Note: the PDK is modified. The flow below ran on ASAP7 with modified .lib files, in which the cells' delays, pin capacitances and power were randomly rescaled. The results are therefore not those of the original ASAP7. The other PDK files (.lef, .gds, wire RC) are unchanged.

[src/rtl/axil_apb_pkg.sv]
// Shared definitions for the AXI-Lite to multi-slave APB bridge:
// response codes, FSM state encoding, timeout counter sizing and the
// address-window decode function used by the decoder.
package axil_apb_pkg;

  localparam logic [1:0] RESP_OKAY   = 2'b00;
  localparam logic [1:0] RESP_SLVERR = 2'b10;
  localparam logic [1:0] RESP_DECERR = 2'b11;

  typedef enum logic [1:0] {
    ST_IDLE,
    ST_SETUP,
    ST_ACCESS,
    ST_RESP
  } state_t;

  // Width of the slave index carried by the decode result (up to 256 slaves).
  localparam int IDX_W = 8;

  typedef struct packed {
    logic             hit;
    logic [IDX_W-1:0] idx;
  } dec_t;

  // Counter width able to hold TIMEOUT_CYC; never narrower than one bit so a
  // disabled timeout (0) still yields a legal vector.
  function automatic int tmo_cnt_w(input int timeout_cyc);
    return (timeout_cyc < 1) ? 1 : $clog2(timeout_cyc + 1);
  endfunction

  // Uniformly strided windows: slave i covers [base + i*size, base + (i+1)*size).
  // Arithmetic is done in 64 bits so the top of a window ending at 2**AW
  // does not wrap.
  function automatic dec_t decode(input logic [63:0] addr,
                                  input logic [63:0] base,
                                  input int          size_log2,
                                  input int          qty);
    logic [63:0] off;
    dec_t        d;
    d   = '0;
    off = addr - base;
    if ((addr >= base) && ((off >> size_log2) < 64'(qty))) begin
      d.hit = 1'b1;
      d.idx = IDX_W'(off >> size_log2);
    end
    return d;
  endfunction

endpackage

[src/rtl/axil_apb_bridge_mc_if.sv]
// Bus bundle between the AXI-Lite master, the bridge and the APB slaves.
//   slave  modport : bridge view (AXI-Lite slave side, APB master side)
//   master modport : environment view (drives AXI requests and APB replies)
// APB slave i returns read data on prdata[i*DW +: DW].
interface axil_apb_bridge_mc_if #(
  parameter int AW      = 32,
  parameter int DW      = 32,
  parameter int SLV_QTY = 2
) ();

  logic                  aw_valid, aw_ready;
  logic [AW-1:0]         aw_addr;
  logic [2:0]            aw_prot;
  logic                  w_valid, w_ready;
  logic [DW-1:0]         w_data;
  logic [DW/8-1:0]       w_strb;
  logic                  b_valid, b_ready;
  logic [1:0]            b_resp;
  logic                  ar_valid, ar_ready;
  logic [AW-1:0]         ar_addr;
  logic [2:0]            ar_prot;
  logic                  r_valid, r_ready;
  logic [DW-1:0]         r_data;
  logic [1:0]            r_resp;

  logic [AW-1:0]         paddr;
  logic [2:0]            pprot;
  logic [SLV_QTY-1:0]    psel;
  logic                  penable;
  logic                  pwrite;
  logic [DW-1:0]         pwdata;
  logic [DW/8-1:0]       pstrb;
  logic [SLV_QTY-1:0]    pready;
  logic [SLV_QTY*DW-1:0] prdata;
  logic [SLV_QTY-1:0]    pslverr;

  modport slave (
    input  aw_valid, aw_addr, aw_prot, w_valid, w_data, w_strb, b_ready,
           ar_valid, ar_addr, ar_prot, r_ready, pready, prdata, pslverr,
    output aw_ready, w_ready, b_valid, b_resp, ar_ready, r_valid, r_data, r_resp,
           paddr, pprot, psel, penable, pwrite, pwdata, pstrb
  );

  modport master (
    output aw_valid, aw_addr, aw_prot, w_valid, w_data, w_strb, b_ready,
           ar_valid, ar_addr, ar_prot, r_ready, pready, prdata, pslverr,
    input  aw_ready, w_ready, b_valid, b_resp, ar_ready, r_valid, r_data, r_resp,
           paddr, pprot, psel, penable, pwrite, pwdata, pstrb
  );

endinterface

[src/rtl/axil_apb_decoder.sv]
// Combinational address decoder: maps an address onto one of SLV_QTY
// equally sized APB windows starting at PERIPH_BA.
//   i_addr : request address
//   o_hit  : address falls inside one of the windows
//   o_sel  : one-hot slave select (all zero on a miss)
module axil_apb_decoder
  import axil_apb_pkg::*;
#(
  parameter int            AW        = 32,
  parameter int            SLV_QTY   = 2,
  parameter logic [AW-1:0] PERIPH_BA = '0,
  parameter logic [AW-1:0] SLV_SIZE  = AW'(32'h0000_1000)
) (
  input  logic [AW-1:0]      i_addr,
  output logic               o_hit,
  output logic [SLV_QTY-1:0] o_sel
);

  localparam int SIZE_LOG2 = $clog2(SLV_SIZE);

  dec_t w_dec;

  // NOTE: every signal written here gets a default first, so no path leaves
  // it unassigned and no latch is inferred.
  always_comb begin
    w_dec = decode(64'(i_addr), 64'(PERIPH_BA), SIZE_LOG2, SLV_QTY);
    o_hit = w_dec.hit;
    o_sel = '0;
    for (int i = 0; i < SLV_QTY; i++) begin
      o_sel[i] = w_dec.hit && (w_dec.idx == IDX_W'(i));
    end
  end

endmodule

[src/rtl/axil_apb_bridge_mc.sv]
// AXI-Lite to multi-slave APB bridge. One transaction in flight; write and
// read requests that arrive together are granted alternately. Unmapped
// addresses return DECERR without an APB cycle, and a slave that holds
// PREADY low for TIMEOUT_CYC access cycles is abandoned with SLVERR.
//   clk_i : clock
//   rst_i : asynchronous active-high reset
//   bus   : AXI-Lite slave + APB master signals (slave modport)
module axil_apb_bridge_mc
  import axil_apb_pkg::*;
#(
  parameter int                     AXI_LITE_AW = 32,
  parameter int                     AXI_LITE_DW = 32,
  parameter int                     SLV_QTY     = 2,
  parameter logic [AXI_LITE_AW-1:0] PERIPH_BA   = '0,
  parameter logic [AXI_LITE_AW-1:0] SLV_SIZE    = AXI_LITE_AW'(32'h0000_1000),
  parameter int                     TIMEOUT_CYC = 256
) (
  input logic              clk_i,
  input logic              rst_i,
  axil_apb_bridge_mc_if.slave bus
);

  localparam int AW    = AXI_LITE_AW;
  localparam int DW    = AXI_LITE_DW;
  localparam int SW    = DW / 8;
  localparam int CNT_W = tmo_cnt_w(TIMEOUT_CYC);

  state_t             r_state, w_state_nxt;
  logic               r_last_wr;      // 1: last grant was a write
  logic               r_write;
  logic [AW-1:0]      r_addr;
  logic [2:0]         r_prot;
  logic [DW-1:0]      r_wdata;
  logic [SW-1:0]      r_strb;
  logic [SLV_QTY-1:0] r_sel;
  logic [1:0]         r_xresp;
  logic [DW-1:0]      r_xdata;
  logic [CNT_W-1:0]   r_cnt;

  logic               w_idle, w_grant_wr, w_grant_rd, w_accept;
  logic [AW-1:0]      w_req_addr;
  logic               w_hit;
  logic [SLV_QTY-1:0] w_dec_sel;
  logic               w_pready, w_pslverr, w_timeout;
  logic [DW-1:0]      w_prdata;

  // Fairness: with both pending, grant the opposite of the last grant.
  assign w_idle     = (r_state == ST_IDLE);
  assign w_grant_wr = w_idle & bus.aw_valid & bus.w_valid &
                      (~bus.ar_valid | ~r_last_wr);
  assign w_grant_rd = w_idle & bus.ar_valid &
                      (~(bus.aw_valid & bus.w_valid) | r_last_wr);
  assign w_accept   = w_grant_wr | w_grant_rd;
  assign w_req_addr = w_grant_wr ? bus.aw_addr : bus.ar_addr;

  axil_apb_decoder #(
    .AW(AW), .SLV_QTY(SLV_QTY), .PERIPH_BA(PERIPH_BA), .SLV_SIZE(SLV_SIZE)
  ) u_dec (
    .i_addr(w_req_addr),
    .o_hit (w_hit),
    .o_sel (w_dec_sel)
  );

  // Pick the selected slave's reply out of the shared APB return bus.
  always_comb begin
    w_prdata  = '0;
    w_pready  = 1'b0;
    w_pslverr = 1'b0;
    for (int i = 0; i < SLV_QTY; i++) begin
      if (r_sel[i]) begin
        w_prdata  = w_prdata | bus.prdata[i*DW +: DW];
        w_pready  = w_pready | bus.pready[i];
        w_pslverr = w_pslverr | bus.pslverr[i];
      end
    end
  end

  // r_cnt counts completed ACCESS cycles, so the last allowed cycle sees
  // TIMEOUT_CYC-1.
  assign w_timeout = (TIMEOUT_CYC != 0) && (r_cnt == CNT_W'(TIMEOUT_CYC - 1));

  always_comb begin
    w_state_nxt = r_state;
    case (r_state)
      ST_IDLE:   if (w_accept) w_state_nxt = w_hit ? ST_SETUP : ST_RESP;
      ST_SETUP:  w_state_nxt = ST_ACCESS;
      ST_ACCESS: if (w_pready || w_timeout) w_state_nxt = ST_RESP;
      ST_RESP:   if (r_write ? bus.b_ready : bus.r_ready) w_state_nxt = ST_IDLE;
      default:   w_state_nxt = ST_IDLE;
    endcase
  end

  // NOTE: sequential state uses non-blocking assignments so every register
  // samples pre-edge values regardless of statement order.
  always_ff @(posedge clk_i or posedge rst_i) begin
    if (rst_i) r_state <= ST_IDLE;
    else       r_state <= w_state_nxt;
  end

  always_ff @(posedge clk_i or posedge rst_i) begin
    if (rst_i) begin
      r_last_wr <= 1'b1;
      r_write   <= 1'b0;
      r_addr    <= '0;
      r_prot    <= '0;
      r_wdata   <= '0;
      r_strb    <= '0;
      r_sel     <= '0;
      r_xresp   <= RESP_OKAY;
      r_xdata   <= '0;
      r_cnt     <= '0;
    end else begin
      case (r_state)
        ST_IDLE: if (w_accept) begin
          r_write   <= w_grant_wr;
          r_last_wr <= w_grant_wr;
          r_addr    <= {w_req_addr[AW-1:2], 2'b00};
          r_prot    <= w_grant_wr ? bus.aw_prot : bus.ar_prot;
          r_wdata   <= w_grant_wr ? bus.w_data : '0;
          r_strb    <= w_grant_wr ? bus.w_strb : '0;
          r_sel     <= w_dec_sel;
          r_cnt     <= '0;
          r_xresp   <= w_hit ? RESP_OKAY : RESP_DECERR;
          r_xdata   <= '0;
        end
        ST_ACCESS: begin
          r_cnt <= r_cnt + 1'b1;
          if (w_pready) begin
            r_xresp <= w_pslverr ? RESP_SLVERR : RESP_OKAY;
            r_xdata <= r_write ? '0 : w_prdata;
          end else if (w_timeout) begin
            r_xresp <= RESP_SLVERR;
            r_xdata <= '0;
          end
        end
        default: ;
      endcase
    end
  end

  // Outputs decode straight from the state register, so an asynchronous
  // reset drops psel/penable/valid without waiting for a clock.
  assign bus.aw_ready = w_grant_wr;
  assign bus.w_ready  = w_grant_wr;
  assign bus.ar_ready = w_grant_rd;
  assign bus.b_valid  = (r_state == ST_RESP) & r_write;
  assign bus.r_valid  = (r_state == ST_RESP) & ~r_write;
  assign bus.b_resp   = r_xresp;
  assign bus.r_resp   = r_xresp;
  assign bus.r_data   = r_xdata;
  assign bus.psel     = ((r_state == ST_SETUP) || (r_state == ST_ACCESS)) ? r_sel : '0;
  assign bus.penable  = (r_state == ST_ACCESS);
  assign bus.paddr    = r_addr;
  assign bus.pprot    = r_prot;
  assign bus.pwrite   = r_write;
  assign bus.pwdata   = r_wdata;
  assign bus.pstrb    = r_strb;

endmodule

[src/flat_wrapper.sv]
// flat-port wrapper written by rule: the top's interface ports become plain ports
module axil_apb_bridge_mc_flat import axil_apb_pkg::*;
#(
  parameter int                     AXI_LITE_AW = 32,
  parameter int                     AXI_LITE_DW = 32,
  parameter int                     SLV_QTY     = 2,
  parameter logic [AXI_LITE_AW-1:0] PERIPH_BA   = '0,
  parameter logic [AXI_LITE_AW-1:0] SLV_SIZE    = AXI_LITE_AW'(32'h0000_1000),
  parameter int                     TIMEOUT_CYC = 256
)
  (clk_i, rst_i, bus_aw_valid, bus_aw_addr, bus_aw_prot, bus_w_valid, bus_w_data, bus_w_strb, bus_b_ready, bus_ar_valid, bus_ar_addr, bus_ar_prot, bus_r_ready, bus_pready, bus_prdata, bus_pslverr, bus_aw_ready, bus_w_ready, bus_b_valid, bus_b_resp, bus_ar_ready, bus_r_valid, bus_r_data, bus_r_resp, bus_paddr, bus_pprot, bus_psel, bus_penable, bus_pwrite, bus_pwdata, bus_pstrb);
  axil_apb_bridge_mc_if #(.AW((32)), .DW((32)), .SLV_QTY(SLV_QTY)) bus_i ();
  input logic clk_i;
  input logic rst_i;
  input wire logic [$bits(bus_i.aw_valid)-1:0] bus_aw_valid;
  input wire logic [$bits(bus_i.aw_addr)-1:0] bus_aw_addr;
  input wire logic [$bits(bus_i.aw_prot)-1:0] bus_aw_prot;
  input wire logic [$bits(bus_i.w_valid)-1:0] bus_w_valid;
  input wire logic [$bits(bus_i.w_data)-1:0] bus_w_data;
  input wire logic [$bits(bus_i.w_strb)-1:0] bus_w_strb;
  input wire logic [$bits(bus_i.b_ready)-1:0] bus_b_ready;
  input wire logic [$bits(bus_i.ar_valid)-1:0] bus_ar_valid;
  input wire logic [$bits(bus_i.ar_addr)-1:0] bus_ar_addr;
  input wire logic [$bits(bus_i.ar_prot)-1:0] bus_ar_prot;
  input wire logic [$bits(bus_i.r_ready)-1:0] bus_r_ready;
  input wire logic [$bits(bus_i.pready)-1:0] bus_pready;
  input wire logic [$bits(bus_i.prdata)-1:0] bus_prdata;
  input wire logic [$bits(bus_i.pslverr)-1:0] bus_pslverr;
  output wire logic [$bits(bus_i.aw_ready)-1:0] bus_aw_ready;
  output wire logic [$bits(bus_i.w_ready)-1:0] bus_w_ready;
  output wire logic [$bits(bus_i.b_valid)-1:0] bus_b_valid;
  output wire logic [$bits(bus_i.b_resp)-1:0] bus_b_resp;
  output wire logic [$bits(bus_i.ar_ready)-1:0] bus_ar_ready;
  output wire logic [$bits(bus_i.r_valid)-1:0] bus_r_valid;
  output wire logic [$bits(bus_i.r_data)-1:0] bus_r_data;
  output wire logic [$bits(bus_i.r_resp)-1:0] bus_r_resp;
  output wire logic [$bits(bus_i.paddr)-1:0] bus_paddr;
  output wire logic [$bits(bus_i.pprot)-1:0] bus_pprot;
  output wire logic [$bits(bus_i.psel)-1:0] bus_psel;
  output wire logic [$bits(bus_i.penable)-1:0] bus_penable;
  output wire logic [$bits(bus_i.pwrite)-1:0] bus_pwrite;
  output wire logic [$bits(bus_i.pwdata)-1:0] bus_pwdata;
  output wire logic [$bits(bus_i.pstrb)-1:0] bus_pstrb;
  assign bus_i.aw_valid = bus_aw_valid;
  assign bus_i.aw_addr = bus_aw_addr;
  assign bus_i.aw_prot = bus_aw_prot;
  assign bus_i.w_valid = bus_w_valid;
  assign bus_i.w_data = bus_w_data;
  assign bus_i.w_strb = bus_w_strb;
  assign bus_i.b_ready = bus_b_ready;
  assign bus_i.ar_valid = bus_ar_valid;
  assign bus_i.ar_addr = bus_ar_addr;
  assign bus_i.ar_prot = bus_ar_prot;
  assign bus_i.r_ready = bus_r_ready;
  assign bus_i.pready = bus_pready;
  assign bus_i.prdata = bus_prdata;
  assign bus_i.pslverr = bus_pslverr;
  assign bus_aw_ready = bus_i.aw_ready;
  assign bus_w_ready = bus_i.w_ready;
  assign bus_b_valid = bus_i.b_valid;
  assign bus_b_resp = bus_i.b_resp;
  assign bus_ar_ready = bus_i.ar_ready;
  assign bus_r_valid = bus_i.r_valid;
  assign bus_r_data = bus_i.r_data;
  assign bus_r_resp = bus_i.r_resp;
  assign bus_paddr = bus_i.paddr;
  assign bus_pprot = bus_i.pprot;
  assign bus_psel = bus_i.psel;
  assign bus_penable = bus_i.penable;
  assign bus_pwrite = bus_i.pwrite;
  assign bus_pwdata = bus_i.pwdata;
  assign bus_pstrb = bus_i.pstrb;
  axil_apb_bridge_mc #(.AXI_LITE_AW(AXI_LITE_AW), .AXI_LITE_DW(AXI_LITE_DW), .SLV_QTY(SLV_QTY), .PERIPH_BA(PERIPH_BA), .SLV_SIZE(SLV_SIZE), .TIMEOUT_CYC(TIMEOUT_CYC)) u_core (.clk_i(clk_i), .rst_i(rst_i), .bus(bus_i));
endmodule
[config.mk]
export PLATFORM = asap7
export DESIGN_NAME = axil_apb_bridge_mc_flat
export DESIGN_NICKNAME = d
export VERILOG_FILES = /design/src/rtl/axil_apb_pkg.sv /design/src/rtl/axil_apb_bridge_mc_if.sv /design/src/rtl/axil_apb_decoder.sv /design/src/rtl/axil_apb_bridge_mc.sv /design/src/flat_wrapper.sv
export SDC_FILE = /design/constraint.sdc
export NUM_CORES = 1
export LEC_CHECK = 0
export BC_NLDM_LIB_FILES = /design/modified/asap7sc7p5t_AO_RVT_FF_nldm_211120.lib /design/modified/asap7sc7p5t_INVBUF_RVT_FF_nldm_220122.lib /design/modified/asap7sc7p5t_OA_RVT_FF_nldm_211120.lib /design/modified/asap7sc7p5t_SIMPLE_RVT_FF_nldm_211120.lib /design/modified/asap7sc7p5t_SEQ_RVT_FF_nldm_220123.lib
export BUFFER_PORTS_ARGS = -buffer_cell BUFx2_ASAP7_75t_R
export CAP_MARGIN = 25
export CORE_UTILIZATION = 50
export CORNER = BC
export CTS_CLUSTER_SIZE = 40
export DETAILED_ROUTE_END_ITERATION = 6
export PLACE_DENSITY = 0.85
export REMOVE_ABC_BUFFERS = 1
export SETUP_SLACK_MARGIN = 15.0
export SLEW_MARGIN = 20
export SYNTH_ARGS = -nofsm -noshare
export SYNTH_HDL_FRONTEND = slang
export SYNTH_SLANG_ARGS = --single-unit
[constraint.sdc]
# times in ps, capacitances in fF
create_clock -name clk_i -period 590 [get_ports clk_i]
set_input_delay 0 -clock clk_i [delete_from_list [all_inputs] [get_ports clk_i]]
set_output_delay 0 -clock clk_i [all_outputs]
set_load 10 [all_outputs]
[asap7_excerpts/config.mk]
# Excerpt of asap7/config.mk
# A value set with ?= is a default, which the design's own settings replace.
export DONT_USE_CELLS          = *x1p*_ASAP7* *xp*_ASAP7*
export DONT_USE_CELLS          += SDF* ICG*
export MIN_ROUTING_LAYER       ?= M2
export MIN_CLK_ROUTING_LAYER   ?= M4
export MAX_ROUTING_LAYER       ?= M7
[asap7_excerpts/tech.lef]
# Excerpt of asap7/lef/asap7_tech_1x_201209.lef
LAYER M1
  TYPE ROUTING ;
  DIRECTION VERTICAL ;
  PITCH 0.036 ;
  WIDTH 0.018 ;
END M1
LAYER M2
  TYPE ROUTING ;
  DIRECTION HORIZONTAL ;
  WIDTH 0.018 ;
  PITCH 0.045 0.036 ;
END M2
LAYER M3
  TYPE ROUTING ;
  DIRECTION VERTICAL ;
  PITCH 0.036 ;
  WIDTH 0.018 ;
END M3
LAYER M4
  TYPE ROUTING ;
  DIRECTION HORIZONTAL ;
  PITCH 0.048 ;
  WIDTH 0.024 ;
END M4
LAYER M5
  TYPE ROUTING ;
  DIRECTION VERTICAL ;
  PITCH 0.048 ;
  WIDTH 0.024 ;
END M5
LAYER M6
  TYPE ROUTING ;
  DIRECTION HORIZONTAL ;
  PITCH 0.064 ;
  WIDTH 0.032 ;
END M6
LAYER M7
  TYPE ROUTING ;
  DIRECTION VERTICAL ;
  PITCH 0.064 ;
  WIDTH 0.032 ;
  TYPE ROUTING ;
  DIRECTION VERTICAL ;
END M7
# Excerpt of asap7/lef/asap7sc7p5t_28_R_1x_220121a.lef
SITE asap7sc7p5t
  CLASS CORE ;
  SIZE 0.054 BY 0.270 ;
END asap7sc7p5t
[asap7_excerpts/setRC.tcl]
# Excerpt of asap7/setRC.tcl
# Resistance in kohm and capacitance in fF, per um of wire. Final timing uses extracted values instead.
set_layer_rc -layer M2 -resistance 4.62311E-02 -capacitance 1.84542E-01
set_layer_rc -layer M3 -resistance 3.63251E-02 -capacitance 1.53955E-01
set_layer_rc -layer M4 -resistance 2.03083E-02 -capacitance 1.89434E-01
set_layer_rc -layer M5 -resistance 1.93005E-02 -capacitance 1.71593E-01
set_layer_rc -layer M6 -resistance 1.18619E-02 -capacitance 1.76146E-01
set_layer_rc -layer M7 -resistance 1.25311E-02 -capacitance 1.47030E-01
set_wire_rc -signal -resistance 3.23151E-02 -capacitance 1.73323E-01
set_wire_rc -clock -resistance 5.13971E-02 -capacitance 1.44549E-01
[asap7_excerpts/modified/cells.lib]
/* modified .lib: these are not the original PDK's values */
/* An excerpt, not the whole library; the values are the modified ones that the flow read. It holds,
   for a selection of cell families, the type with the most instances after synthesis (run 1). It
   also covers part of the worst setup path after synthesis (run 1). Some of that path's arcs have
   their delay table, with only the index points near the path's slews and loads. Where several
   tables fit an arc's edges, the slowest sets its delay; tables that set no delay on this path are
   left out. Further tables are examples, with their first few index points only. All files have the
   units and conditions of the first. Other cells, attributes and tables are omitted. */
/* /design/modified/asap7sc7p5t_AO_RVT_FF_nldm_211120.lib (modified) */
library (asap7sc7p5t_AO_RVT_FF_nldm_211120) {
  delay_model : table_lookup;
  capacitive_load_unit (1,ff);
  leakage_power_unit : "1pW";
  time_unit : "1ps";
  voltage_unit : "1V";
  nom_voltage : 0.77;
  lu_table_template (delay_template_7x7_x1) {
    variable_1 : input_net_transition;
    variable_2 : total_output_net_capacitance;
  }
  power_lut_template (power_template_7x7_x1) {
    variable_1 : input_transition_time;
    variable_2 : total_output_net_capacitance;
  }
  cell (AO22x1_ASAP7_75t_R) {
    area : 0.13122;
    leakage_power () {
      value : 110.692;
    }
    pin (Y) {
      direction : output;
      function : "(A1 * A2) + (B1 * B2)";
      timing () {
        related_pin : "A2";
        timing_sense : positive_unate;
        timing_type : combinational;
        when : "(A1 * !B1 * !B2)";
        cell_rise (delay_template_7x7_x1) {
          index_1 ("40, 80");
          index_2 ("0.72, 1.44, 2.88");
          values ( \
            "26.9489, 29.6285, 34.3394", \
            "32.9898, 35.755, 40.3802" \
          );
        }
      }
      internal_power () {
        related_pin : "B2";
        when : "(!A1 * !A2 * B1)";
        rise_power (power_template_7x7_x1) {
          index_1 ("5, 10");
          index_2 ("0.72, 1.44");
          values ( \
            "0.0811679, 0.0844868", \
            "0.0784139, 0.0815393" \
          );
        }
      }
    }
    pin (A1) {
      direction : input;
      capacitance : 0.348702;
      rise_capacitance : 0.348702;
      fall_capacitance : 0.348505;
    }
    pin (A2) {
      direction : input;
      capacitance : 0.378918;
      rise_capacitance : 0.374266;
      fall_capacitance : 0.378918;
    }
    pin (B1) {
      direction : input;
      capacitance : 0.369168;
      rise_capacitance : 0.369168;
      fall_capacitance : 0.364807;
    }
    pin (B2) {
      direction : input;
      capacitance : 0.391548;
      rise_capacitance : 0.391548;
      fall_capacitance : 0.391064;
    }
  }
}
/* /design/modified/asap7sc7p5t_INVBUF_RVT_FF_nldm_220122.lib (modified) */
library (asap7sc7p5t_INVBUF_RVT_FF_nldm_211120) {
  lu_table_template (delay_template_7x7_x1) {
    variable_1 : input_net_transition;
    variable_2 : total_output_net_capacitance;
  }
  power_lut_template (power_template_7x7_x1) {
    variable_1 : input_transition_time;
    variable_2 : total_output_net_capacitance;
  }
  cell (BUFx2_ASAP7_75t_R) {
    area : 0.0729;
    leakage_power () {
      value : 104.374;
    }
    pin (Y) {
      direction : output;
      function : "A";
    }
    pin (A) {
      direction : input;
      capacitance : 0.519338;
      rise_capacitance : 0.519338;
      fall_capacitance : 0.519035;
    }
  }
  cell (BUFx3_ASAP7_75t_R) {
    area : 0.08748;
    pin (Y) {
      direction : output;
      function : "A";
      timing () {
        related_pin : "A";
        timing_sense : positive_unate;
        timing_type : combinational;
        cell_rise (delay_template_7x7_x1) {
          index_1 ("10, 20");
          index_2 ("2.88, 5.76, 11.52, 23.04, 46.08");
          values ( \
            "19.5064, 23.317, 30.3224, 43.8973, 70.8118", \
            "23.0934, 26.9206, 33.8692, 47.4486, 74.3835" \
          );
        }
      }
    }
    pin (A) {
      direction : input;
      capacitance : 0.624162;
      rise_capacitance : 0.624029;
      fall_capacitance : 0.624162;
    }
  }
  cell (INVx1_ASAP7_75t_R) {
    area : 0.04374;
    leakage_power () {
      value : 59.0353;
    }
    pin (Y) {
      direction : output;
      function : "!A";
      internal_power () {
        related_pin : "A";
        rise_power (power_template_7x7_x1) {
          index_1 ("5, 10");
          index_2 ("0.72, 1.44, 2.88");
          values ( \
            "0.168603, 0.173646, 0.177783", \
            "0.162336, 0.165371, 0.168442" \
          );
        }
      }
    }
    pin (A) {
      direction : input;
      capacitance : 0.560647;
      rise_capacitance : 0.560616;
      fall_capacitance : 0.560647;
    }
  }
  cell (INVx2_ASAP7_75t_R) {
    area : 0.05832;
    pin (Y) {
      direction : output;
      function : "!A";
      timing () {
        related_pin : "A";
        timing_sense : negative_unate;
        timing_type : combinational;
        cell_rise (delay_template_7x7_x1) {
          index_1 ("5, 10, 20, 40");
          index_2 ("2.88, 5.76");
          values ( \
            "6.63007, 10.3825", \
            "8.27339, 11.9605", \
            "10.925, 15.3637", \
            "14.5026, 20.5253" \
          );
        }
      }
    }
    pin (A) {
      direction : input;
      capacitance : 1.08277;
      rise_capacitance : 1.08198;
      fall_capacitance : 1.08277;
    }
  }
}
/* /design/modified/asap7sc7p5t_OA_RVT_FF_nldm_211120.lib (modified) */
library (asap7sc7p5t_OA_RVT_FF_nldm_211120) {
  lu_table_template (delay_template_7x7_x1) {
    variable_1 : input_net_transition;
    variable_2 : total_output_net_capacitance;
  }
  cell (OA21x2_ASAP7_75t_R) {
    area : 0.10206;
    leakage_power () {
      value : 192.981;
    }
    pin (Y) {
      direction : output;
      function : "(A1 * B) + (A2 * B)";
    }
    pin (A1) {
      direction : input;
      capacitance : 0.513236;
      rise_capacitance : 0.5064;
      fall_capacitance : 0.513236;
    }
    pin (A2) {
      direction : input;
      capacitance : 0.538247;
      rise_capacitance : 0.538247;
      fall_capacitance : 0.538189;
    }
    pin (B) {
      direction : input;
      capacitance : 0.528146;
      rise_capacitance : 0.528146;
      fall_capacitance : 0.522279;
    }
  }
  cell (OAI21x1_ASAP7_75t_R) {
    area : 0.11664;
    pin (Y) {
      direction : output;
      function : "(!A1 * !A2) + (!B)";
      timing () {
        related_pin : "B";
        timing_sense : negative_unate;
        timing_type : combinational;
        when : "(!A1 * A2)";
        cell_fall (delay_template_7x7_x1) {
          index_1 ("10, 20");
          index_2 ("0.72, 1.44, 2.88");
          values ( \
            "6.92786, 8.33685, 10.945", \
            "8.60625, 10.4476, 13.5577" \
          );
        }
      }
    }
    pin (A1) {
      direction : input;
      capacitance : 1.02854;
      rise_capacitance : 1.02854;
      fall_capacitance : 1.01668;
    }
    pin (A2) {
      direction : input;
      capacitance : 0.895504;
      rise_capacitance : 0.894416;
      fall_capacitance : 0.895504;
    }
    pin (B) {
      direction : input;
      capacitance : 1.14448;
      rise_capacitance : 1.14396;
      fall_capacitance : 1.14448;
    }
  }
}
/* /design/modified/asap7sc7p5t_SIMPLE_RVT_FF_nldm_211120.lib (modified) */
library (asap7sc7p5t_SIMPLE_RVT_FF_nldm_250407) {
  lu_table_template (delay_template_7x7) {
    variable_1 : input_net_transition;
    variable_2 : total_output_net_capacitance;
  }
  cell (AND2x2_ASAP7_75t_R) {
    area : 0.08748;
    cell_leakage_power : 95.959;
    leakage_power () {
      value : 95.959;
    }
    pin (Y) {
      direction : output;
      function : "(A * B)";
    }
    pin (A) {
      direction : input;
      capacitance : 0.503319;
      rise_capacitance : 0.503319;
      fall_capacitance : 0.49327;
    }
    pin (B) {
      direction : input;
      capacitance : 0.51354;
      rise_capacitance : 0.512764;
      fall_capacitance : 0.51354;
    }
  }
  cell (AND4x1_ASAP7_75t_R) {
    area : 0.10206;
    pin (Y) {
      direction : output;
      function : "(A * B * C * D)";
      timing () {
        related_pin : "B";
        timing_sense : positive_unate;
        timing_type : combinational;
        cell_rise (delay_template_7x7) {
          index_1 ("20, 40, 80");
          index_2 ("1.44, 2.88");
          values ( \
            "25.8355, 30.6195", \
            "28.9889, 33.8756", \
            "33.6474, 38.5811" \
          );
        }
      }
    }
    pin (A) {
      direction : input;
      capacitance : 0.585255;
      rise_capacitance : 0.584185;
      fall_capacitance : 0.585255;
    }
    pin (B) {
      direction : input;
      capacitance : 0.546335;
      rise_capacitance : 0.546335;
      fall_capacitance : 0.536951;
    }
    pin (C) {
      direction : input;
      capacitance : 0.544779;
      rise_capacitance : 0.544779;
      fall_capacitance : 0.534562;
    }
    pin (D) {
      direction : input;
      capacitance : 0.56075;
      rise_capacitance : 0.56075;
      fall_capacitance : 0.549885;
    }
  }
  cell (NAND2x1_ASAP7_75t_R) {
    area : 0.08748;
    cell_leakage_power : 119.757;
    leakage_power () {
      value : 119.757;
    }
    pin (Y) {
      direction : output;
      function : "(!A) + (!B)";
      timing () {
        related_pin : "A";
        timing_sense : negative_unate;
        timing_type : combinational;
        cell_rise (delay_template_7x7) {
          index_1 ("5, 10, 20");
          index_2 ("0.72, 1.44, 2.88");
          values ( \
            "5.73866, 7.22033, 10.1005", \
            "6.95155, 8.44207, 11.3418", \
            "9.09778, 10.8713, 13.8854" \
          );
        }
      }
    }
    pin (A) {
      direction : input;
      capacitance : 0.884764;
      rise_capacitance : 0.884764;
      fall_capacitance : 0.857154;
    }
    pin (B) {
      direction : input;
      capacitance : 0.886051;
      rise_capacitance : 0.884731;
      fall_capacitance : 0.886051;
    }
  }
  cell (NOR2x1_ASAP7_75t_R) {
    area : 0.08748;
    cell_leakage_power : 71.103;
    leakage_power () {
      value : 71.103;
    }
    pin (Y) {
      direction : output;
      function : "(!A * !B)";
      timing () {
        related_pin : "A";
        timing_sense : negative_unate;
        timing_type : combinational;
        cell_rise (delay_template_7x7) {
          index_1 ("5, 10");
          index_2 ("0.72, 1.44");
          values ( \
            "9.26698, 11.8471", \
            "10.9315, 13.594" \
          );
        }
      }
    }
    pin (A) {
      direction : input;
      capacitance : 0.827974;
      rise_capacitance : 0.80009;
      fall_capacitance : 0.827974;
    }
    pin (B) {
      direction : input;
      capacitance : 0.839184;
      rise_capacitance : 0.839184;
      fall_capacitance : 0.837695;
    }
  }
  cell (OR3x1_ASAP7_75t_R) {
    area : 0.08748;
    cell_leakage_power : 82.2716;
    leakage_power () {
      value : 82.2716;
    }
    pin (Y) {
      direction : output;
      function : "(A) + (B) + (C)";
      timing () {
        related_pin : "A";
        timing_sense : positive_unate;
        timing_type : combinational;
        cell_rise (delay_template_7x7) {
          index_1 ("5, 10");
          index_2 ("0.72, 1.44");
          values ( \
            "7.68886, 9.2909", \
            "8.77199, 10.3761" \
          );
        }
      }
    }
    pin (A) {
      direction : input;
      capacitance : 0.542567;
      rise_capacitance : 0.542567;
      fall_capacitance : 0.541548;
    }
    pin (B) {
      direction : input;
      capacitance : 0.508945;
      rise_capacitance : 0.499212;
      fall_capacitance : 0.508945;
    }
    pin (C) {
      direction : input;
      capacitance : 0.536402;
      rise_capacitance : 0.525525;
      fall_capacitance : 0.536402;
    }
  }
  cell (TIEHIx1_ASAP7_75t_R) {
    area : 0.04374;
    cell_leakage_power : 1.32321;
    leakage_power () {
      value : 1.32321;
    }
    pin (H) {
      direction : output;
      function : "1";
    }
  }
  cell (XNOR2x2_ASAP7_75t_R) {
    area : 0.16038;
    cell_leakage_power : 276.313;
    leakage_power () {
      value : 276.313;
    }
    pin (Y) {
      direction : output;
      function : "(A * B) + (!A * !B)";
      timing () {
        related_pin : "A";
        timing_sense : non_unate;
        timing_type : combinational;
        cell_rise (delay_template_7x7) {
          index_1 ("5, 10");
          index_2 ("1.44, 2.88, 5.76");
          values ( \
            "25.2971, 28.0633, 33.0297", \
            "26.7067, 29.4795, 34.4408" \
          );
        }
      }
    }
    pin (A) {
      direction : input;
      capacitance : 1.04977;
      rise_capacitance : 1.04356;
      fall_capacitance : 1.04977;
    }
    pin (B) {
      direction : input;
      capacitance : 0.98391;
      rise_capacitance : 0.98391;
      fall_capacitance : 0.89067;
    }
  }
}
/* /design/modified/asap7sc7p5t_SEQ_RVT_FF_nldm_220123.lib (modified) */
library (asap7sc7p5t_SEQ_RVT_FF_nldm_220123) {
  lu_table_template (delay_template_7x7) {
    variable_1 : input_net_transition;
    variable_2 : total_output_net_capacitance;
  }
  power_lut_template (passive_power_template_7x1) {
    variable_1 : input_transition_time;
  }
  cell (DFFASRHQNx1_ASAP7_75t_R) {
    area : 0.37908;
    leakage_power () {
      value : 272.66;
    }
    pin (QN) {
      direction : output;
      function : "IQN";
      timing () {
        related_pin : "CLK";
        timing_sense : non_unate;
        timing_type : rising_edge;
        cell_rise (delay_template_7x7) {
          index_1 ("5, 10");
          index_2 ("0.72, 1.44, 2.88");
          values ( \
            "49.5048, 54.2376, 62.0492", \
            "51.5351, 56.2813, 64.0968" \
          );
        }
      }
    }
    pin (CLK) {
      direction : input;
      capacitance : 0.452837;
      rise_capacitance : 0.452837;
      fall_capacitance : 0.452662;
      internal_power () {
        when : "(!D * !RESETN * !SETN * !QN)";
        rise_power (passive_power_template_7x1) {
          index_1 ("5, 10");
          values ( \
            "0.3345, 0.32966" \
          );
        }
      }
    }
    pin (D) {
      direction : input;
      capacitance : 0.561086;
      rise_capacitance : 0.561086;
      fall_capacitance : 0.55846;
    }
    pin (RESETN) {
      direction : input;
      capacitance : 0.722618;
      rise_capacitance : 0.722618;
      fall_capacitance : 0.720273;
    }
    pin (SETN) {
      direction : input;
      capacitance : 1.04801;
      rise_capacitance : 1.0459;
      fall_capacitance : 1.04801;
    }
    ff (IQN,IQNN) {
      clear : "!SETN";
      clocked_on : "CLK";
      next_state : "!D";
      preset : "!RESETN";
    }
  }
}
The following results are with the modified .lib, not the original.
======== Yosys cells after proc, flatten, opt, wreduce, memory -nomap -nowiden ========
Index checks and enable logic that the tools add are counted.
storage, ports and cells
  register bits after elaboration ......... 118
  bits of input ports ..................... 181
  output and inout port bits .............. 116
  word-level logic and storage cells ...... 82
operators by class
  $add $sub $neg .......................... 1
  order comparisons ....................... 1
  equal/unequal tests ..................... 9
  muxes and demuxes ....................... 31
  bitwise gates (word level) .............. 18
  reductions and logical operators ........ 11
operator list
  kind                                                    count
  two-way mux 32 bit                                      8
  one-hot mux 32 bit (2 select lines)                     1
  bitwise OR 32 bit                                       1
  < comparator 20 x 2 -> 1 bit (second input constant)    1
  two-way mux 2 bit                                       10
  two-way mux 9 bit                                       2
  one-hot mux 9 bit (2 select lines)                      1
  adder 9 x 1 -> 9 bit (second input constant)            1
  == test 9 x 8 -> 1 bit (second input constant)          1
  AND 1 bit                                               8
  == test 8 x 1 -> 1 bit (second input constant)          1
  logical NOT 8 bit                                       1
  one-hot mux 2 bit (4 select lines)                      1
  AND reduction 3 bit                                     2
  two-way mux 1 bit                                       5
  bitwise OR 1 bit                                        5
  == test 2 bit (second input constant)                   2
  two-way mux 4 bit                                       1
  inequality test 2 x 1 -> 1 bit (second input constant)  2
  inverter 1 bit                                          4
  one-hot mux 2 bit (2 select lines)                      1
  AND reduction 2 bit                                     2
  two-way mux 3 bit                                       1
  inequality test 3 x 1 -> 1 bit (second input constant)  1
  other kinds (6)                                         8

======== Longest topological paths before layout ========
Gate-level depths: netlist (run 1).
  word-level depth ........................ 10
  gate-level depth with buffers ........... 8
  mapped depth without buffers ............ 6

======== By module ========
Synthesis (run 1) repeated with hierarchy kept, for this count alone.
second synthesis, totals
  cells, all modules ...................... 597
  area total of the unflattened synthesis .. 88.559 sq um
modules (own cells, without submodules)
  module              instances  cells an instance  area each (sq um)  seq. area each (sq um)
  axil_apb_bridge_mc  1          586                87.188             44.731
  axil_apb_decoder    1          11                 1.371              0.000

======== Least setup slack after synthesis (run 1) ========
No wires, ideal clock.
  path kind ............................... reg2reg
  from .................................... register u_core.r_state[0]
  to ...................................... register u_core.r_wdata[10], in the netlist u_core.bus.pwdata[10]
  library setup time ...................... 20.1 ps
  arrival ................................. 208.9 ps
  data required time ...................... 569.9 ps
  path slack .............................. 361.0 ps
  stages on the path, launching flop included .. 8
  path buffers ............................ 3
  clock period less this slack ............ 229.0 ps
  cells stage by stage .................... DFFASRHQNx1 BUFx3 AND4x1 OAI21x1 INVx2 BUFx3 BUFx3 AO22x1
between the ends
  cells in the longest elaborated chain, start to end .. 6
  elaborated cells on any way between the ends .. 9
  classes of those cells .................. 1 x mux; 6 x bitwise; 2 x reduce/logical
ends and longest elaborated chain
  item                           line                       RTL
  start, declared                axil_apb_bridge_mc.sv:28   state_t r_state, w_state_nxt;
  start signal, assigned         axil_apb_bridge_mc.sv:97   else r_state <= w_state_nxt;
  logical NOT 2 bit *            axil_apb_bridge_mc.sv:48   assign w_idle = (r_state == ST_IDLE);
  AND 1 bit * (3 in a row)       axil_apb_bridge_mc.sv:49   assign w_grant_wr = w_idle & bus.aw_valid & bus.w_valid &
  via bus_aw_ready               flat_wrapper.sv:29         output wire logic [$bits(bus_i.aw_ready)-1:0] bus_aw_ready;
  bitwise OR 1 bit               axil_apb_bridge_mc.sv:53   assign w_accept = w_grant_wr | w_grant_rd;
  AND reduction 2 bit (no line)  -
  end signal, assigned           axil_apb_bridge_mc.sv:119  r_wdata <= w_grant_wr ? bus.w_data : '0;
  end, declared                  axil_apb_bridge_mc.sv:33   logic [DW-1:0] r_wdata;
The timed path passes the listed nets; every way through them passes the cells marked *.
A chain may end at the register's enable or synchronous reset.

======== Worst setup path after layout (run 1) ========
  from .................................... register u_core.r_last_wr
  to ...................................... register u_core.r_sel[1]
between the ends
  cells in the longest elaborated chain, start to end .. 8
  elaborated cells on any way between the ends .. 12
  classes of those cells .................. 1 x order compare; 1 x eq/ne; 2 x mux; 6 x bitwise; 2 x reduce/logical
ends and longest elaborated chain
  item                          line                       RTL
  start, declared               axil_apb_bridge_mc.sv:29   logic r_last_wr;
  start signal, assigned        axil_apb_bridge_mc.sv:116  r_last_wr <= w_grant_wr;
  inverter 1 bit                axil_apb_bridge_mc.sv:50   (~bus.ar_valid | ~r_last_wr);
  bitwise OR 1 bit              axil_apb_bridge_mc.sv:50
  AND 1 bit                     axil_apb_bridge_mc.sv:49
  two-way mux 32 bit            axil_apb_bridge_mc.sv:54   assign w_req_addr = w_grant_wr ? bus.aw_addr : bus.ar_addr;
  < comparator 20 x 2 -> 1 bit  axil_apb_pkg.sv:42         if ((addr >= base) && ((off >> size_log2) < 64'(qty))) begin
  two-way mux 9 bit             axil_apb_pkg.sv:42
  == test 8 x 1 -> 1 bit        axil_apb_decoder.sv:30     o_sel[i] = w_dec.hit && (w_dec.idx == IDX_W'(i));
  logical AND 1 bit             axil_apb_decoder.sv:30
  end signal, assigned          axil_apb_bridge_mc.sv:121  r_sel <= w_dec_sel;
  end, declared                 axil_apb_bridge_mc.sv:35   logic [SLV_QTY-1:0] r_sel;
Parallel ways exist; a longest one is shown, timed or not.

======== The excerpt's cells in the synthesized netlist (run 1) ========
cells by type
  cell type         count  total area (sq um)
  DFFASRHQNx1       118    44.731
  INVx1             114    4.986
  AO22x1            101    13.253
  AND2x2            50     4.374
  OA21x2            42     4.287
  OR3x1             34     2.974
  BUFx2             31     2.260
  OAI21x1           10     1.166
  BUFx3             9      0.787
  NOR2x1            7      0.612
  NAND2x1           6      0.525
  INVx2             2      0.117
  XNOR2x2           1      0.160
  AND4x1            1      0.102
  TIEHIx1           1      0.044
  other types (17)  67     7.057
  all cells         594    87.436

======== Worst setup path after synthesis (run 1), arc by arc ========
No wires, ideal clock.
launch
  path kind ............................... reg2reg
  clock arrival at the launching flip-flop .. 0.0 ps
arc by arc
  cell type    timing arc  edges       input transition (ps)  output load (fF)  cell delay (ps)  output arrival (ps)
  DFFASRHQNx1  CLK->QN     rise->rise  0.0                    0.62              46.8             46.8
  BUFx3        A->Y        rise->rise  17.1                   6.36              26.6             73.5
  AND4x1       B->Y        rise->rise  21.1                   1.51              26.2             99.7
  OAI21x1      B->Y        rise->fall  15.1                   2.06              10.7             110.3
  INVx2        A->Y        fall->rise  15.8                   4.21              11.7             122.1
  BUFx3        A->Y        rise->rise  15.5                   5.13              24.5             146.5
  BUFx3        A->Y        rise->rise  17.9                   13.89             35.9             182.4
  AO22x1       A2->Y       rise->rise  40.6                   0.56              26.4             208.9
end of the path
  arrival ................................. 208.9 ps
  data required time ...................... 569.9 ps
  path slack .............................. 361.0 ps

The following results are with the modified .lib, not the original.
==> results of run 1 <==
## cell usage in the layout (no fill, tap or decap), drive strengths merged
cell type / netlist / final
DFFASRHQN: 118 / 118
INV: 116 / 125
AND4: 1 / 1
TIEHI: 1 / 118
AND2: 50 / 50
OA22: 1 / 1
OR4: 12 / 12
AO22: 104 / 104
NAND3: 2 / 2
AOI21: 2 / 2
XNOR2: 1 / 1
NAND2: 7 / 7
OAI21: 10 / 10
AO21: 13 / 13
AO31: 1 / 1
AOI22: 1 / 1
NOR2: 7 / 7
OR2: 15 / 15
BUF: 41 / 799
OR5: 3 / 3
OR3: 34 / 34
OA21: 42 / 42
TIELO: 1 / 2
OAI22: 2 / 2
OA211: 2 / 2
NOR3: 1 / 1
AND3: 6 / 6
## power groups by stage
| stage | sequential [W] | clock [W] | combinational, W |
|---|---|---|---|
| 6_report | 0.000441 | 0.000310 | 0.000896 |
| 5_1_grt | 0.000442 | 0.000317 | 0.000913 |
| 4_1_cts | 0.000428 | 0.000303 | 0.000766 |
| 3_5_place_dp | 0.000434 | 0 | 0.000709 |
| 3_3_place_gp | 0.000433 | 0 | 0.000704 |
| 2_1_floorplan | 0.000430 | 0 | 0.000571 |
## sequential cells by signal (all words and copies together), names as in the netlist
signal and cells:
u_core.bus.pprot 3, u_core.bus.r_data 32, u_core.bus.paddr 30, u_core.bus.pwrite 1, u_core.bus.pwdata 32, u_core.bus.pstrb 4
u_core.r_cnt 9, u_core.r_sel 2, u_core.r_last_wr 1, u_core.r_state 2, u_core.bus.b_resp 2
## cell families (layout without fill, tap and decap cells)
kind of cell,after synthesis,count (layout),synth area share [%]
XOR/XNOR,1,1,0.183
other,2,120,0.100
AND/OR/NAND/NOR,138,138,14.4
buffers and inverters,157,924,9.45
AO/OA/AOI/OAI,178,178,24.7
flip-flops,118,118,51.2
## per-stage QoR
step,area (sq um),total power (W)
final,155,0.00165
after detailed placement,114,0.00114
after CTS,135,0.00150
after floorplan,89.4,0.00100
after global routing,155,0.00167
after global placement,114,0.00114
## path summary, 6_finish.rpt
check | to | depth (start not counted)
max in group asynchronous | u_core.r_last_wr$_DFFE_PP1P_ | 6
worst min register to register | u_core.r_cnt[8]$_DFFE_PP0P_ | 2
worst max-delay path | u_core.r_sel[1]$_DFFE_PP0P_ | 9
worst max register to register | u_core.r_sel[1]$_DFFE_PP0P_ | 9
min in group asynchronous | u_core.bus.pwdata[31]$_DFFE_PP0P_ | 6
worst min-delay path | u_core.bus.r_data[24]$_DFFE_PP0P_ | 5
## final cells by class
cell class	count	area, sq um	share of cell area, %
repair buffers	776	56.6	36.6
flip-flops and latches	118	44.7	28.9
multi-input cells	317	34.4	22.2
tie cells	120	5.25	3.39
inverters	116	5.12	3.31
clock buffers	23	4.87	3.15
well taps	96	2.80	1.81
clock inverters	9	0.889	0.575
## critical path, cell delays in order, from the launching register on
cell and delay [ps]:
DFFASRHQNx1 74, OAI21x1 80, INVx2 86, OR4x1 39, BUFx2 19, AO22x2 20, BUFx2 18, BUFx2 24
OAI22x1 11, BUFx2 25
## layer usage
metal  vias to the layer above  track usage [%]  routed length (um)
M1                        3625                -                   -
M2                        5463             28.9                 911
M3                        1465             31.1                2070
M4                         337             4.62                 585
M5                           2             7.40                 416
M6                           0                0                   1
M7                           -                0                   0
## what timing repair did
item,in CTS,in global routing
hold buffers,221,264
resized for setup,0,0
endpoints found under the hold margin,236,235
==> reports/qor.yml, run 1 <==
outcome: "finished with violations"
violations: "hold timing"
synth.distinct_cells: 32
switchingPower_w: 0.000797
synth_most_common_cell: "DFFASRHQNx1"
period_needed_ps: 460
dpl_worst_slack_ps: 223
cts_tree: "built"
diodes: 0
drv_slew: 0
grt_pass1_vias: 8293
final_cells: 1575
cts.sinks: 118
rsz0062_at_grt: "no"
setup_ws_ps: 130
grt_use_total_pct: 14.7
clk_pin_slew_ps: 15
crit_path_end_kind: "flip-flop"
critical_path_class: "reg2reg"
numCtsBuffers: 17
hold_start: "bus_prdata[24]"
worstPathMaxFanout: 72
fin_setup_tns_ps: 0
r2r_start: "u_core.r_last_wr$_DFFE_PP1P_"
io_buffer_count: 290
place_hpwl_mm: 1.61
die-height_um: 15.2
async_flop_share_pct: 100
swShare_pct: 48.4
yosysTopAreaCellShare_pct: 51.2
power.density_nw_per_um2: 10600
finalHoldViolCount: 77
yosysTopAreaCell: "DFFASRHQNx1"
pwr-share-comb_pct: 54.4
startpoint: "u_core.r_last_wr$_DFFE_PP1P_"
synth_commonest_cells: "118 x DFFASRHQNx1, 114 x INVx1, 101 x AO22x1, 50 x AND2x2, 42 x OA21x2"
synth.top_cells.by_area: "DFFASRHQNx1 51%, AO22x1 15%, INVx1 5.7%"
whs_ps: -18.7
fin_worst_skew_ps: 4.47
post_drt_via_cell_ratio: 6.92
tightest_slew_ps: 296
fmax_mhz: 2170
dp.cells: 1058
start_kind: "flip-flop"
grt_overflow: 0
area_growth_pct: 76.9
ys_seq_area_share_pct: 51.2
p_int_w: 0.000850
grt_max_degree: 119
n_fill_cell: 466
worstPathArrival_ps: 521
regToRegSetupSlack_ps: 130
critPathRequiredTime_ps: 650
initial_core_util_pct: 51.2
drive_gt1_share_pct: 62.7
row_count: 48
drtIter0Drc: 239
gp_congestion: 0.581
pin_count: 297
route.vias.total: 10900
cts.path.max_buffers: 2
synthCells: 594
first_pass_iters: 4
postRouteAntennaNets: 0
grt_pass1_wl_mm: 4.28
core_sq_um: 171
routed_wl_mm: 3.98
ys_ff_latch: 118
final_nets: 1647
chipWidth_um: 15.2
synth_area_sq_um: 87.4
cap_violations: 0
drc: 0
clk_latency_ps: 80
synth_top_flop_cell: "DFFASRHQNx1"
die-area_sq_um: 232
p_leak_nw: 108
wl_per_cell_um: 2.53
utilization_pct: 90.6
synth_warnings: 1
syn_avg_cell_area_sq_um: 0.147
min_period_over_period_pct: 78.0
seq_power_share_pct: 26.8
min_path_type: "in2reg"
peakVddDrop_mv: 4.08
postCtsSetupBuffers: 0
relSlewSlack_pct: 7.55
setup-violations-final: 0
htreeDepth: 4
p_clk_share_pct: 18.8
ctsRootBufferMaster: "BUFx4"
Power figures use the tool's default switching activity.
==> inputs of run 2 (changes only) <==
- ABC_AREA: default -> 1
- PLACE_DENSITY: 0.85 -> 0.83
- clock period: 590 -> 440 ps (I/O delays scaled with it)
The following results are with the modified .lib, not the original.
==> reports/qor.yml, run 2 <==
crit_path_end_kind: "flip-flop"
cts.sinks: 118  # unchanged
yosysTopAreaCell: "DFFASRHQNx1"
holdPathStages: 4  # -1
crit_slowest_cell: "DFFASRHQNx1"
pin_count: 297  # unchanged
die-height_um: 16.0  # +5.3%
wl_m2_mm: 1.03  # +13%
cts_tree: "built"
layout_common_cells: "828 x BUFx2, 212 x INVx1, 118 x DFFASRHQNx1, 118 x TIEHIx1, 85 x NAND2x1"
synth.distinct_cells: 32  # unchanged
setup_ws_ps: 35.7  # -93.9 ps
final-seq-area_sq_um: 44.7  # unchanged
post_drt_via_cell_ratio: 6.56  # -5.1%
worst-path-stages: 15  # +6
violations: "hold timing"
critPathMaxStageDelay_ps: 83  # -4 ps
rsz0062_at_grt: "no"
synth_commonest_cells: "213 x INVx1, 118 x DFFASRHQNx1, 85 x NAND2x1, 64 x BUFx2, 36 x AO32x1"
postRouteAntennaNets: 0  # unchanged
tightest_slew_ps: 178  # -117 ps
peakVddDrop_mv: 5.02  # +23%
reg2reg_depth: 15  # +6
n_fill_cell: 564  # +21%
syn_avg_cell_area_sq_um: 0.132  # -11%
wl_m3_mm: 2.05  # -0.72%
drv_slew: 0  # unchanged
clk_pin_slew_ps: 17  # about the same
drive_gt1_share_pct: 56.1  # -6.5 points
outcome: "finished with violations"
first_pass_iters: 4  # unchanged
wl_m4_um: 696  # +19%
p_leak_nw: 124  # +15%
core_sq_um: 193  # +13%
crit_chain: "NAND2x2 -> NOR2x2 -> BUFx3 -> NAND3x1 -> NAND2x1 -> BUFx2 -> NAND3x1 -> BUFx2 -> NOR2x1 -> BUFx2 -> NAND3x1 -> BUFx2 -> NAND2x1 -> NAND2x1 -> BUFx2"
numCtsBuffers: 17  # unchanged
synth_warnings: 1  # unchanged
die-area_sq_um: 257  # +11%
placed_area_sq_um: 121  # +6.5%
cp_common_cell: "BUFx2"
cp_top_family: "buffers and inverters"
postCtsSetupBuffers: 0  # unchanged
hold_start: "bus_ar_addr[4]"
dpl_worst_slack_ps: 132  # -91.0 ps
grt_max_degree: 64  # -46%
synth_area_sq_um: 98.5  # +13%
route.vias.total: 11500  # +5.4%
ys_ff_latch: 118  # unchanged
ys_seq_area_share_pct: 45.4  # -5.7 points
clk_latency_ps: 81  # about the same
diodes: 0  # unchanged
path_buf_inv: 6  # +1
ctsRootBufferMaster: "BUFx4"
worstPathArrival_ps: 466  # -55 ps
grt_overflow: 0  # unchanged
cap_violations: 0  # unchanged
critPathRequiredTime_ps: 502  # -149 ps
synth_most_common_cell: "INVx1"
stdcell_area_sq_um: 167  # +7.9%
power.density_nw_per_um2: 13300  # +24%
r2r_start: "u_core.r_state[0]$_DFFE_PP0P_"
place_hpwl_mm: 1.77  # +9.9%
initial_core_util_pct: 51.1  # -0.057 points
final_nets: 1814  # +10%
startpoint: "u_core.r_state[0]$_DFFE_PP0P_"
row_count: 51  # +6.3%
synthCells: 748  # +26%
grt_use_total_pct: 13.5  # -1.2 points
grt_pass1_vias: 8870  # +7.0%
area_growth_pct: 69.4
gp_congestion: 0.580  # -0.15%
min_period_over_period_pct: 91.9  # +14 points
finalHoldViolCount: 80  # +3.9%
fmax_mhz: 2470  # +14%
chipWidth_um: 16.0  # +5.3%
routed_wl_mm: 4.00  # +0.33%
worstPathMaxFanout: 54  # -25%
period_needed_ps: 404  # -56.1 ps
yosysTopAreaCellShare_pct: 45.4  # -5.7 points
synth.top_cells.by_area: "DFFASRHQNx1 45%, INVx1 9.5%, NAND2x1 7.5%"
critical_path_class: "reg2reg"
utilization_pct: 86.7  # -3.9 points
htreeDepth: 4  # unchanged
fin_setup_tns_ps: 0  # unchanged
async_flop_share_pct: 100  # unchanged
wl_per_cell_um: 2.29  # -9.6%
multi_input_area_sq_um: 36.6  # +6.5%
drc: 0  # unchanged
start_kind: "flip-flop"
layout_commonest_cell: "BUFx2"
cts.path.max_buffers: 2  # unchanged
whs_ps: -34.3  # -15.6 ps
drtIter0Drc: 231  # -3.3%
grt_pass1_wl_mm: 4.49  # +4.9%
fin_worst_skew_ps: 4.93  # +0.461 ps
min_path_type: "in2reg"
io_buffer_count: 290  # unchanged
synth_top_flop_cell: "DFFASRHQNx1"
setup-violations-final: 0  # unchanged
relSlewSlack_pct: 44.3  # +37 points
==> run 2: cell count changes after synthesis, sizes merged, moves of 20 or more <==
| cell | delta |
|---|---|
| BUF | +45 |
| OR3 | -24 |
| INV | +101 |
| NAND3 | +20 |
| AO22 | -63 |
| NAND2 | +81 |
| AND2 | -47 |
| AO32 | +36 |
| OAI22 | +32 |
==> run 2: metal layers <==
metal	part of all wire (%)	up-vias	GRT usage [%]
M7	0	-	0
M6	0.025	2	0
M5	5.3	2	4.21
M4	17	201	8.91
M3	51	1420	26.7
M2	26	5874	26.6
M1	-	3976	-
==> run 2: logic make-up (layout without fill, tap and decap cells) <==
| kind of cell | after synthesis | count (layout) | share of synthesized area [%] |
|---|---|---|---|
| AOI/OAI and AO/OA | 184 | 184 | 22.6 |
| buffers and inverters | 303 | 1083 | 17.3 |
| other | 2 | 120 | 0.0888 |
| xor gates and xnor gates | 1 | 1 | 0.163 |
| and+or+nand+nor | 140 | 140 | 14.4 |
| DFF | 118 | 118 | 45.4 |
==> run 2: worst paths after layout <==
kind | end | slack (ps)
min reg2reg | u_core.bus.b_resp[0]$_DFFE_PP0P_ | 48
max in group asynchronous | u_core.bus.r_data[11]$_DFFE_PP0P_ | 343
min | u_core.bus.paddr[4]$_DFFE_PP0P_ | -34
max | u_core.bus.b_resp[1]$_DFFE_PP0P_ | 36
max reg2reg | u_core.bus.b_resp[1]$_DFFE_PP0P_ | 36
min in group asynchronous | u_core.r_last_wr$_DFFE_PP1P_ | 22
==> run 2: repair_timing <==
| action | 4_1_cts | 5_1_grt |
|---|---|---|
| endpoints found under the hold margin | 171 | 169 |
| gates resized for setup | 0 | 0 |
| hold buffers | 247 | 292 |
==> run 2: power by group <==
part           leakage [nW]  internal, W  switching, W  total, W
registers              18.4     0.000493     0.0000562  0.000549
logic                  99.0     0.000386      0.000864   0.00125
clock network          6.96     0.000208      0.000205  0.000412
==> run 2: per-stage QoR <==
stage          total power [W]  cells
2_1_floorplan          0.00135    780
3_3_place_gp           0.00153   1176
3_5_place_dp           0.00154   1177
4_1_cts                0.00203   1456
5_1_grt                0.00225   1748
6_report               0.00221   1748
==> run 2: cell type report <==
cell class | instances | area share [%]
clock buffer | 19 | 2.40
clock inverter | 13 | 1.50
inverter | 217 | 5.77
multi-input combinational | 325 | 21.9
sequential | 118 | 26.8
tap | 102 | 1.78
tie | 120 | 3.15
timing repair buffer | 834 | 36.7
==> run 2: tightest hold or removal path: stages <==
cell and delay (ps):
BUFx2 14, AO21x1 16, AO22x2 16, BUFx2 17
==> inputs of run 3 (changes only) <==
- clock period: 440 -> 450 ps (I/O delays scaled with it)
The following results are with the modified .lib, not the original.
==> reports/qor.yml, run 3 (same netlist as run 2, synthesis figures left out) <==
final_nets: 1814  # unchanged
wl_per_cell_um: 2.37  # +3.5%
violations: "hold timing"
regToRegSetupSlack_ps: 33  # -2 ps
peakVddDrop_mv: 4.33  # -14%
highest_layer: "M7"
hold_end: "u_core.bus.pwdata[27]$_DFFE_PP0P_"
hold_start: "bus_w_data[27]"
core_sq_um: 193  # unchanged
grt_pass1_wl_mm: 4.52  # +0.60%
fin_worst_skew_ps: 4.27  # -0.662 ps
switchingPower_w: 0.00109  # -3.1%
first_pass_iters: 6  # +2
dp.cells: 1177  # unchanged
diodes: 0  # unchanged
routed_wl_mm: 4.14  # +3.5%
final_cells: 1748  # unchanged
ctsRootBufferMaster: "BUFx4"
drc: 0  # unchanged
p_int_w: 0.00105  # -2.9%
swShare_pct: 50.8  # about the same
numCtsBuffers: 17  # unchanged
grt_pass1_vias: 8794  # -0.86%
wl_m2_mm: 1.03  # -0.39%
min_period_over_period_pct: 92.6  # +0.70 points
grt_max_degree: 64  # unchanged
area_growth_pct: 68.9
place_hpwl_mm: 1.77  # +0.11%
htreeDepth: 4  # unchanged
wl_m3_mm: 2.12  # +3.1%
crit_path_end_kind: "flip-flop"
p_total_w: 0.00214  # -3.0%
die-height_um: 16.0  # unchanged
rsz0062_at_grt: "no"
die-area_sq_um: 257  # unchanged
outcome: "finished with violations"
stdcell_area_sq_um: 166  # -0.31%
period_needed_ps: 417  # +12.3 ps
grt_use_total_pct: 13.6  # +0.16 points
r2r_start: "u_core.r_state[0]$_DFFE_PP0P_"
row_count: 51  # unchanged
n_fill_cell: 597  # +5.9%
critical_path_class: "reg2reg"
r2r_end: "u_core.bus.b_resp[1]$_DFFE_PP0P_"
fmax_mhz: 2400  # -3.0%
drv_slew: 0  # unchanged
initial_core_util_pct: 51.1  # unchanged
critPathRequiredTime_ps: 511  # +10 ps
pwr-share-comb_pct: 57.0  # +0.5 points
gp_congestion: 0.580  # about the same
cts_tree: "built"
drtIter0Drc: 282  # +22%
start_kind: "flip-flop"
post_drt_via_cell_ratio: 6.70  # +2.1%
finalHoldViolCount: 78  # -2.5%
relSlewSlack_pct: 34.7  # -9.6 points
multi_input_area_sq_um: 36.6  # unchanged
fin_setup_tns_ps: 0  # unchanged
worstPathMaxFanout: 54  # unchanged
chipWidth_um: 16.0  # unchanged
drive_gt1_share_pct: 56.1  # unchanged
tightest_slew_ps: 209  # +30.6 ps
seq_power_share_pct: 25.0  # +0.2 points
final-seq-area_sq_um: 44.7  # unchanged
io_buffer_count: 290  # unchanged
min_path_type: "in2reg"
clk_latency_ps: 80  # about the same
grt_overflow: 0  # unchanged
route.vias.total: 11700  # +2.1%
cts.path.max_buffers: 2  # unchanged
placed_area_sq_um: 121  # unchanged
utilization_pct: 86.4  # -0.27 points
p_leak_nw: 124  # -0.33%
reg2reg_depth: 16  # +1
power.density_nw_per_um2: 12900  # -2.7%
clk_pin_slew_ps: 17  # about the same
layout_common_cells: "829 x BUFx2, 212 x INVx1, 118 x DFFASRHQNx1, 118 x TIEHIx1, 85 x NAND2x1"
p_clk_share_pct: 18.0  # -0.6 points
whs_ps: -19.8  # +14.5 ps
pin_count: 297  # unchanged
setup-violations-final: 0  # unchanged
postCtsSetupBuffers: 0  # unchanged
holdPathStages: 5  # +1
wl_m4_um: 719  # +3.3%
layout_commonest_cell: "BUFx2"
worstPathArrival_ps: 478  # +12 ps
postRouteAntennaNets: 0  # unchanged
cts.sinks: 118  # unchanged
cap_violations: 0  # unchanged
run 3: area by class of cell:
class / instances / share of cell area (%)
repair buffers: 834 / 36.7
clock buffers: 19 / 2.36
flip-flops and latches: 118 / 26.9
multi-input cells: 325 / 22.0
clock inverters: 13 / 1.31
inverters: 217 / 5.79
tie cells: 120 / 3.16
well taps: 102 / 1.79
run 3: worst max-delay path, stage by stage (launching register included):
cell and delay (ps):
DFFASRHQNx1 83, NAND2x2 20, NOR2x2 16, BUFx3 62, NAND3x1 27, BUFx2 25, NAND2x1 5, BUFx2 20
NAND2x1 8, INVx1 7, NAND3x1 8, INVx1 7, NAND3x1 17, BUFx2 25, NAND2x1 7, NAND2x1 9
BUFx2 17
run 3: layer usage:
metal / up-vias / track usage, %
M1: 3976 / -
M2: 5939 / 27.7
M3: 1538 / 27.0
M4: 253 / 7.73
M5: 4 / 4.80
M6: 4 / 0
M7: - / 0
run 3: timing repair:
item                                    in CTS  in global routing
endpoints found under the setup margin       0                  0
gates resized for setup                      0                  0
hold buffers                               246                293
endpoints found under the hold margin      165                162
run 3: power groups by stage:
stage                     clock (W)  combinational [W]  sequential, W
after floorplan                   0           0.000791       0.000531
after global placement            0           0.000970       0.000533
after detailed placement          0           0.000976       0.000535
after CTS                  0.000377            0.00107       0.000527
after global routing       0.000397            0.00125       0.000540
final                      0.000385            0.00122       0.000537
run 3: how the worst max path moves through the flow:
stage / from / to / slack (ps) / depth (start not counted)
detailed placement: u_core.r_state[0]$_DFFE_PP0P_ / u_core.bus.b_resp[1]$_DFFE_PP0P_ / 147 / 12
floorplan: u_core.r_state[0]$_DFFE_PP0P_ / u_core.bus.r_data[0]$_DFFE_PP0P_ / 91 / 9
CTS: u_core.r_last_wr$_DFFE_PP1P_ / bus_w_ready / 96 / 5
finish: u_core.r_state[0]$_DFFE_PP0P_ / u_core.bus.b_resp[1]$_DFFE_PP0P_ / 33 / 16
global placement: u_core.r_state[0]$_DFFE_PP0P_ / u_core.bus.b_resp[1]$_DFFE_PP0P_ / 149 / 12
global route: u_core.r_state[0]$_DFFE_PP0P_ / u_core.bus.b_resp[1]$_DFFE_PP0P_ / 31 / 16
run 3: per-stage QoR:
stage,hold WS [ps],setup slack [ps]
floorplan,2.71,90.8
global placement,17.7,149
detailed placement,18.0,147
CTS,-58.3,96.3
global route,-22.2,31.5
finish,-19.8,33.3
